==> src/rtl/fp4_to_fp6_unpacker_if.sv <==
// Stream bundle between the FP4 word source, the unpacker and the FP6 lane sink.
// Handshake: a beat transfers on the rising edge where valid && ready; the sender holds its payload until then.
interface fp4_to_fp6_unpacker_if #(
  parameter int LANES = 8
);
  logic                 in_valid;
  logic                 in_ready;
  logic [4*LANES-1:0]   in_data;
  logic                 in_last;
  logic                 out_valid;
  logic                 out_ready;
  logic [5:0]           out_data;
  logic                 out_special;
  logic                 out_last;

  modport slave (
    input  in_valid, in_data, in_last, out_ready,
    output in_ready, out_valid, out_data, out_special, out_last
  );

  modport master (
    output in_valid, in_data, in_last, out_ready,
    input  in_ready, out_valid, out_data, out_special, out_last
  );
endinterface

==> src/rtl/fp4_to_fp6_unpacker.sv <==
// Unpacks words of LANES FP4 codes into one exact FP6 element per cycle, lane 0 first,
// and keeps a saturating count of Inf/NaN elements delivered downstream.
module fp4_to_fp6_unpacker #(
  parameter int LANES = 8
) (
  input  logic                       clk,
  input  logic                       rst_n,
  fp4_to_fp6_unpacker_if.slave       bus,
  input  logic                       clr_count,
  output logic [15:0]                special_count
);
  localparam int IW = $clog2(LANES);

  logic [4*LANES-1:0] r_hold;
  logic               r_last;
  logic               r_loaded;
  logic [IW-1:0]      r_idx;
  logic [15:0]        r_cnt;

  logic [4*LANES-1:0] w_shift;
  logic [3:0]         w_code;
  logic               w_idx_end;
  logic               w_out_fire;
  logic               w_in_ready;
  logic               w_in_fire;
  logic               w_special;
  logic [5:0]         w_fp6;

  assign w_shift    = r_hold >> {r_idx, 2'b00};
  assign w_code     = w_shift[3:0];
  assign w_idx_end  = (r_idx == IW'(LANES - 1));
  assign w_out_fire = r_loaded & bus.out_ready;
  // The last lane draining frees the holding register in the same cycle, so words stream without a bubble.
  assign w_in_ready = ~r_loaded | (w_out_fire & w_idx_end);
  assign w_in_fire  = bus.in_valid & w_in_ready;
  assign w_special  = (w_code[2:1] == 2'b11);

  always_comb begin
    w_fp6 = {w_code, 2'b00};
    if (w_special) begin
      w_fp6 = w_code[0] ? {w_code[3], 5'b11100} : {w_code[3], 5'b11000};
    end
  end

  assign bus.in_ready    = w_in_ready;
  assign bus.out_valid   = r_loaded;
  assign bus.out_data    = w_fp6;
  assign bus.out_special = r_loaded & w_special;
  assign bus.out_last    = r_loaded & r_last & w_idx_end;
  assign special_count   = r_cnt;

  always_ff @(posedge clk or negedge rst_n) begin
    if (!rst_n) begin
      r_hold   <= '0;
      r_last   <= 1'b0;
      r_loaded <= 1'b0;
      r_idx    <= '0;
    end else if (w_in_fire) begin
      r_hold   <= bus.in_data;
      r_last   <= bus.in_last;
      r_loaded <= 1'b1;
      r_idx    <= '0;
    end else if (w_out_fire) begin
      if (w_idx_end) begin
        r_idx    <= '0;
        r_loaded <= 1'b0;
      end else begin
        r_idx <= r_idx + IW'(1);
      end
    end
  end

  // Clear wins over a simultaneous special transfer.
  always_ff @(posedge clk or negedge rst_n) begin
    if (!rst_n) begin
      r_cnt <= '0;
    end else if (clr_count) begin
      r_cnt <= '0;
    end else if (w_out_fire && w_special && (r_cnt != 16'hFFFF)) begin
      r_cnt <= r_cnt + 16'd1;
    end
  end
endmodule

==> src/flat_wrapper.sv <==
// flat-port wrapper written by rule: the top's interface ports become plain ports
module fp4_to_fp6_unpacker_flat 
#(
  parameter int LANES = 8
)
  (clk, rst_n, clr_count, special_count, bus_in_valid, bus_in_data, bus_in_last, bus_out_ready, bus_in_ready, bus_out_valid, bus_out_data, bus_out_special, bus_out_last);
  fp4_to_fp6_unpacker_if #(.LANES(LANES)) bus_i ();
  input  logic clk;
  input  logic rst_n;
  input  logic clr_count;
  output logic [15:0] special_count;
  input wire logic [$bits(bus_i.in_valid)-1:0] bus_in_valid;
  input wire logic [$bits(bus_i.in_data)-1:0] bus_in_data;
  input wire logic [$bits(bus_i.in_last)-1:0] bus_in_last;
  input wire logic [$bits(bus_i.out_ready)-1:0] bus_out_ready;
  output wire logic [$bits(bus_i.in_ready)-1:0] bus_in_ready;
  output wire logic [$bits(bus_i.out_valid)-1:0] bus_out_valid;
  output wire logic [$bits(bus_i.out_data)-1:0] bus_out_data;
  output wire logic [$bits(bus_i.out_special)-1:0] bus_out_special;
  output wire logic [$bits(bus_i.out_last)-1:0] bus_out_last;
  assign bus_i.in_valid = bus_in_valid;
  assign bus_i.in_data = bus_in_data;
  assign bus_i.in_last = bus_in_last;
  assign bus_i.out_ready = bus_out_ready;
  assign bus_in_ready = bus_i.in_ready;
  assign bus_out_valid = bus_i.out_valid;
  assign bus_out_data = bus_i.out_data;
  assign bus_out_special = bus_i.out_special;
  assign bus_out_last = bus_i.out_last;
  fp4_to_fp6_unpacker #(.LANES(LANES)) u_core (.clk(clk), .rst_n(rst_n), .bus(bus_i), .clr_count(clr_count), .special_count(special_count));
endmodule
==> config.mk <==
export PLATFORM = ihp-sg13g2
export DESIGN_NAME = fp4_to_fp6_unpacker_flat
export DESIGN_NICKNAME = d
export VERILOG_FILES = /design/src/rtl/fp4_to_fp6_unpacker_if.sv /design/src/rtl/fp4_to_fp6_unpacker.sv /design/src/flat_wrapper.sv
export SDC_FILE = /design/constraint.sdc
export NUM_CORES = 1
export LEC_CHECK = 0
export ABC_AREA = 1
export BUFFER_PORTS_ARGS = -buffer_cell sg13g2_buf_4
export CORE_ASPECT_RATIO = 0.7
export CORE_MARGIN = 24
export CORE_UTILIZATION = 50
export DETAILED_ROUTE_END_ITERATION = 6
export PLACE_DENSITY = 0.75
export SLEW_MARGIN = 15
export SYNTH_ARGS = -nofsm -noshare
export SYNTH_HDL_FRONTEND = slang
export SYNTH_SLANG_ARGS = --single-unit
==> constraint.sdc <==
create_clock -name clk -period 1.9 [get_ports clk]
set_input_delay 0.38 -clock clk [delete_from_list [all_inputs] [get_ports clk]]
set_output_delay 0.38 -clock clk [all_outputs]
set_load 0.02 [all_outputs]
==> results of run 1 <==
registers in the layout (all words and copies together), names as in the netlist:
name,flops
u_core.r_last,1
u_core.r_idx,3
u_core.bus.out_valid,1
u_core.special_count,16
u_core.r_hold,32
stage by stage:
stage | hold slack, ns | util | setup TNS (ns)
6_report | 0.302 | 0.646 | 0
3_5_place_dp | 0.290 | 0.628 | 0
5_1_grt | 0.303 | 0.646 | -0.101
3_3_place_gp | 0.283 | 0.628 | 0
4_1_cts | 0.306 | 0.644 | 0
2_1_floorplan | 0.270 | - | 0
Yosys cell counts:
| master | number | area share |
|---|---|---|
| dfrbpq_1 | 53 | 0.53 |
| buf_2 | 1 | 0.0019 |
| nor2_1 | 33 | 0.049 |
| nor3_1 | 15 | 0.028 |
| buf_4 | 1 | 0.0030 |
| inv_1 | 29 | 0.032 |
| buf_1 | 13 | 0.019 |
| nand3_1 | 25 | 0.047 |
| nor3_2 | 3 | 0.010 |
| a22oi_1 | 2 | 0.0045 |
| a221oi_1 | 1 | 0.0030 |
| and3_1 | 1 | 0.0026 |
| nand2b_1 | 14 | 0.026 |
| a21oi_1 | 18 | 0.034 |
| mux2_1 | 27 | 0.10 |
| o21ai_1 | 10 | 0.019 |
| a21o_1 | 1 | 0.0026 |
| nand3b_1 | 2 | 0.0052 |
| or3_1 | 2 | 0.0052 |
| nand2_2 | 3 | 0.0067 |
| nand4_1 | 3 | 0.0067 |
| tielo | 1 | 0.0015 |
| nand2_1 | 38 | 0.057 |
| nor4_1 | 1 | 0.0022 |
worst paths after layout:
check | from | endpoint | slack (ns) | cells after the start
max in group asynchronous | rst_n | u_core.r_hold[11]$_DFFE_PN0P_ | 1.00 | 3
worst max register to register | u_core.special_count[0]$_DFFE_PN0P_ | u_core.special_count[1]$_DFFE_PN0P_ | 0.14 | 13
worst min-delay path | u_core.r_hold[3]$_DFFE_PN0P_ | u_core.r_hold[3]$_DFFE_PN0P_ | 0.30 | 2
min in group asynchronous | rst_n | u_core.special_count[5]$_DFFE_PN0P_ | 0.34 | 1
worst max-delay path | u_core.special_count[0]$_DFFE_PN0P_ | u_core.special_count[1]$_DFFE_PN0P_ | 0.14 | 13
worst min register to register | u_core.r_hold[3]$_DFFE_PN0P_ | u_core.r_hold[3]$_DFFE_PN0P_ | 0.30 | 2
where the power goes:
group          internal, W  switching [W]  total, W
clock             0.000179       0.000231  0.000411
combinational     0.000562       0.000556   0.00112
sequential         0.00203       0.000132   0.00216
total              0.00277       0.000920   0.00369
kinds of logic after synthesis:
group / after synthesis / share of synthesized area
flops: 53 / 0.534
mux: 27 / 0.101
simple gates: 140 / 0.245
other cells: 1 / 0.00149
compound gates: 32 / 0.0623
buf+inv: 44 / 0.0567
critical path, cell delays in order (launching register included):
cell      delay, ns
dfrbpq_1       0.24
nand2_2        0.09
nor3_2         0.13
nand4_1        0.13
buf_2          0.12
nor3_2         0.10
nand4_1        0.17
nor3_2         0.15
nand3_1        0.14
nand2_2        0.07
nand2_2        0.05
buf_1          0.15
nand2_1        0.06
nand2_1        0.05
repair_timing:
action,4_1_cts,5_1_grt
setup buffers,0,1
resized for setup,0,6
setup endpoints to repair,0,16
layout make-up:
class,count,area [um2]
clock buffer,9,131
clock inverter,3,16.3
fill,479,3300
inverter,29,160
multi-input combinational,199,1990
sequential,53,2600
tie,2,14.5
timing repair buffer,92,1120
layer usage:
layer,share of wire,vias up,global-route usage
Metal1,-,1204,-
Metal4,0.020,0,0.00122
Metal2,0.52,985,0.144
Metal5,0,-,0
Metal3,0.46,36,0.0996
==> qor.csv, run 1 <==
stage,metric,value,unit
placed_design,dp_cells,374,
timing,skew,0.00672,ns
cells_and_area,instances_no_fill,387,
global_routing,antenna_found_initial,0,
drt,wl,9560,um
clocking,tritoncts,built,
global_routing,grt-ovfl-total,0,
floorplan,ioPinCount,64,
drt,wire_per_inst,24.7,um
cells_and_area,diodes,0,
timing,setup-violations-final,0,
timing,period_share,0.926,
clocking,htreeDepth,3,
drt,drc_errors,0,
pwr,finalPower,0.00369,W
clocking,root_buffer,buf_4,
cells_and_area,fin_area,6030,um2
timing,timing.fmax,568,MHz
yosys,synth_cell_type_count,24,
yosys,netlist_area,4870,um2
yosys,netlist_instances,297,
run,maxCapViolCount,0,
yosys,ys.warnings.count,1,
cells_and_area,final_layout_size_suffix_gt1_frac,0.222,
drt,ant_nets,0,
floorplan,initial_utilization,0.521,
drt,wl_metal3,4380,um
critical_path,end_kind,flop,
global_routing,grt_pass1_vias,2348,
timing,fin_ws,0.141,ns
clocking,clk_latency,0.24,ns
global_routing,track_usage,0.0599,
clocking,numCtsBuffers,9,
min_path,hold_path_class,reg -> reg,
critical_path,arrival,1.88,ns
global_routing,grt_pass1_wl,15000,um
placed_design,dp_hpwl,7770,um
critical_path,crit_path_max_fanout,8,
cells_and_area,final_common_cell,buf_4,
critical_path,critical_path_class,reg -> reg,
pwr,p_per_area,612,nW/um2
timing,relSlewSlack,0.889,
timing,slew_violations,0,
yosys,ys_seq_area_frac,0.534,
cells_and_area,final_nets,424,
cells_and_area,layout_common_cells,"buf_4 (70), dfrbpq_1 (52), nand2_1 (38), nor2_1 (33), inv_1 (31)",
floorplan,taps,0,
drt,wl_metal4,187,um
yosys,syn_avg_cell_area,16.4,um2
floorplan,rows,21,
clocking,clockBufferDepth,2,
clocking,cts.sinks,53,
placed_design,io_buffers,61,
drt,vias,2225,
placed_design,post-place-ws,0.147,ns
placed_design,placed_area,5860,um2
global_routing,grt_max_degree,9,
critical_path,crit_required,2.02,ns
pwr,power_leakage,245,nW
timing,layout_min_cycle_time,1.76,ns
drt,avgViaCountPerCell,5.75,
critical_path,crit_path_start_kind,flop,
timing,drv_fanout,0,
pwr,ir_drop,0.00745,V
run_status,outcome,finished clean,
placed_design,gp_routability_congestion,0.477,
cells_and_area,area_growth,23.9,%
drt,drtPass1Iterations,4,
yosys,synth-seq-cells,53,
clocking,ctsHoldBuffers,0,
floorplan,fp.coreArea,9340,um2
floorplan,dieArea,21700,um2
timing,worst_pin_slew,0.279,ns
floorplan,die_h,131,um
clocking,clk_pin_slew_worst_paths,0.05,ns
timing,hold_viol_final,0,
drt,wl_metal2,5000,um
floorplan,dieWidth,166,um
drt,drtIter0Drc,119,
Power figures use the tool's default switching activity.
==> run 2, diff against run 1 <==
ABC_AREA = unset   (was 1)
CORE_UTILIZATION = 45   (was 50)
PLACE_DENSITY = 0.69   (was 0.75)
==> qor.csv, run 2 <==
stage,metric,value,unit,change
run_status,outcome,finished clean,,
floorplan,rows,22,,+4.8%
global_routing,track_usage,0.0525,,-0.00735
clocking,cts_setup_buffers,0,,unchanged
timing,setup_tns,0,ns,unchanged
timing,hold_viol_final,0,,unchanged
drt,wl_metal3,4100,um,-6.4%
cells_and_area,top_register,u_core.r_hold,,
clocking,tritoncts,built,,
drt,wire_per_inst,29.3,um,+18%
cells_and_area,area_growth,21.3,%,
yosys,syn_avg_cell_area,21.9,um2,+33%
timing,skew,0.00656,ns,-0.000160 ns
clocking,htreeDepth,3,,unchanged
drt,ant_nets,0,,unchanged
critical_path,end_kind,output pin,,
pwr,clock_power_share,0.112,,about the same
yosys,synth-seq-cells,53,,unchanged
pwr,switching_power,0.000865,W,-6.0%
pwr,p_int,0.00291,W,+5.0%
timing,setup-violations-final,0,,unchanged
drt,drtPass1Iterations,4,,unchanged
clocking,root_buffer,buf_4,,
timing,layout_min_cycle_time,1.73,ns,-0.0306 ns
drt,avgViaCountPerCell,5.96,,+3.6%
placed_design,dp_hpwl,7160,um,-7.8%
clocking,cts.sinks,53,,unchanged
run,maxCapViolCount,0,,unchanged
floorplan,initial_utilization,0.469,,-0.0522
yosys,synth_most_common_cell,dfrbpq_1,,
global_routing,grt_max_degree,9,,unchanged
yosys,ys_seq_area_frac,0.540,,+0.00603
timing,slew_violations,0,,unchanged
timing,worst_pin_slew,0.277,ns,-0.00169 ns
floorplan,fp.coreArea,10300,um2,+9.9%
cells_and_area,diodes,0,,unchanged
yosys,ys.warnings.count,1,,unchanged
yosys,synth_cell_type_count,27,,+13%
yosys,ys.flop_type,dfrbpq_1,,
global_routing,antenna_found_initial,0,,unchanged
yosys,synthTopCellsByArea,"dfrbpq_1 (54%), mux2_1 (17%), mux4_1 (6.3%)",,
placed_design,gp_routability_congestion,0.475,,-0.42%
drt,wl,8830,um,-7.6%
critical_path,crit_path_start_kind,flop,,
timing,drv_fanout,0,,unchanged
pwr,switching_share,0.229,,-0.0201
timing,rsz0062_at_grt,no,,
placed_design,dp_cells,290,,-22%
cells_and_area,final_nets,339,,-20%
placed_design,io_buffers,61,,unchanged
floorplan,dieArea,23100,um2,+6.6%
yosys,synth_top_area_cell,dfrbpq_1,,
drt,drc_errors,0,,unchanged
clocking,clk_latency,0.24,ns,about the same
yosys,synth_top_area_frac,0.540,,+0.00603
drt,drtIter0Drc,97,,-18%
clocking,clk_pin_slew_worst_paths,0.05,ns,about the same
critical_path,crit_path_max_fanout,8,,unchanged
yosys,synth_common_cells,"dfrbpq_1 (53), mux2_1 (45), nor2_1 (14), nand2_1 (11), o21ai_1 (11)",,
pwr,ir_drop,0.0256,V,+240%
cells_and_area,instances_no_fill,302,,-22%
drt,vias,1799,,-19%
critical_path,critical_path_class,reg -> out,,
timing,hold_ws,0.283,ns,-0.0191 ns
pwr,p_per_area,646,nW/um2,+5.6%
timing,timing.fmax,578,MHz,+1.8%
min_path,hold_path_class,in -> reg,,
floorplan,dieWidth,172,um,+3.4%
yosys,netlist_area,4810,um2,-1.1%
yosys,netlist_instances,220,,-26%
pwr,power_leakage,316,nW,+29%
floorplan,taps,0,,unchanged
cells_and_area,largest_reg_flops,32,,unchanged
cells_and_area,final_common_cell,buf_4,,
global_routing,grt_pass1_wl,13400,um,-11%
critical_path,crit_required,1.52,ns,-0.50 ns
global_routing,grt_pass1_vias,1988,,-15%
cells_and_area,layout_common_cells,"buf_4 (70), dfrbpq_1 (51), mux2_1 (45), buf_1 (22), nor2_1 (14)",,
floorplan,die_h,135,um,+3.0%
pwr,p_seq_frac,0.595,,+0.009
drt,wl_metal2,4680,um,-6.3%
drt,wl_metal4,54,um,-71%
global_routing,grt-ovfl-total,0,,unchanged
critical_path,arrival,1.35,ns,-0.53 ns
floorplan,ioPinCount,64,,unchanged
timing,period_share,0.910,,-0.0161
timing,relSlewSlack,0.890,,about the same
clocking,clockBufferDepth,2,,unchanged
pwr,pwr-share-comb,0.293,,-0.010
clocking,numCtsBuffers,9,,unchanged
cells_and_area,final_layout_size_suffix_gt1_frac,0.258,,+0.0361
## run 2: what timing repair did
item / CTS / global route
hold buffers: 0 / 0
resized for setup: 0 / 2
endpoints found under the setup margin: 0 / 1
## run 2: final timing paths
check                                                           from                              endpoint  slack (ns)  cells after the start
worst max register to register           u_core.r_idx[0]$_DFFE_PN0P_         u_core.r_hold[21]$_DFFE_PN0P_        0.34                      6
worst max-delay path                     u_core.r_idx[0]$_DFFE_PN0P_                       bus_out_special        0.17                      6
max in group asynchronous                                      rst_n          u_core.r_hold[4]$_DFFE_PN0P_        1.00                      3
min in group asynchronous                                      rst_n   u_core.special_count[2]$_DFFE_PN0P_        0.35                      1
worst min-delay path                                       clr_count   u_core.special_count[7]$_DFFE_PN0P_        0.28                      2
worst min register to register  u_core.special_count[15]$_DFFE_PN0P_  u_core.special_count[15]$_DFFE_PN0P_        0.31                      2
## run 2: worst max-delay path, stage by stage, from the launching register on
cell and delay [ns]:
dfrbpq_2 0.28, buf_1 0.16, mux4_1 0.13, mux2_1 0.14, nand2_1 0.17, nor2_1 0.11
buf_4 0.13
## run 2: power by group through the flow
stage | clock network, W | logic (W) | registers, W
final | 0.000422 | 0.00111 | 0.00225
after floorplan | 0 | 0.000831 | 0.00216
after CTS | 0.000429 | 0.00112 | 0.00225
after detailed placement | 0 | 0.00112 | 0.00227
after global placement | 0 | 0.00110 | 0.00228
after global routing | 0.000470 | 0.00119 | 0.00229
## run 2: layer usage
layer | track usage | share of wire
Metal4 | 0 | 0.0061
Metal3 | 0.0890 | 0.46
Metal2 | 0.125 | 0.53
Metal5 | 0 | 0
## run 2: stage by stage
stage	utilization	power, W	area [um2]	setup WS, ns
detailed placement	0.554	0.00338	5690	0.246
CTS	0.569	0.00380	5840	0.0614
global placement	0.554	0.00338	5690	0.262
finish	0.569	0.00377	5840	0.171
floorplan	-	0.00299	4820	0.492
global route	0.569	0.00395	5840	0.0549
## run 2: final cells by class
| class | count | area, um2 |
|---|---|---|
| Clock buffer | 9 | 131 |
| Fill cell | 529 | 4420 |
| Timing Repair Buffer | 84 | 1050 |
| Inverter | 9 | 49.0 |
| Clock inverter | 3 | 16.3 |
| Sequential cell | 53 | 2600 |
| Tie cell | 2 | 14.5 |
| Multi-Input combinational cell | 142 | 1970 |
## run 2: logic make-up (layout without fill, tap and decap cells)
group / count (synthesis) / in the layout / synth area share
compound gates: 18 / 18 / 0.0339
flops: 53 / 53 / 0.540
simple gates: 67 / 67 / 0.131
xor+xnor: 4 / 4 / 0.0121
buf+inv: 24 / 105 / 0.0486
mux: 53 / 53 / 0.233
other cells: 1 / 2 / 0.00151
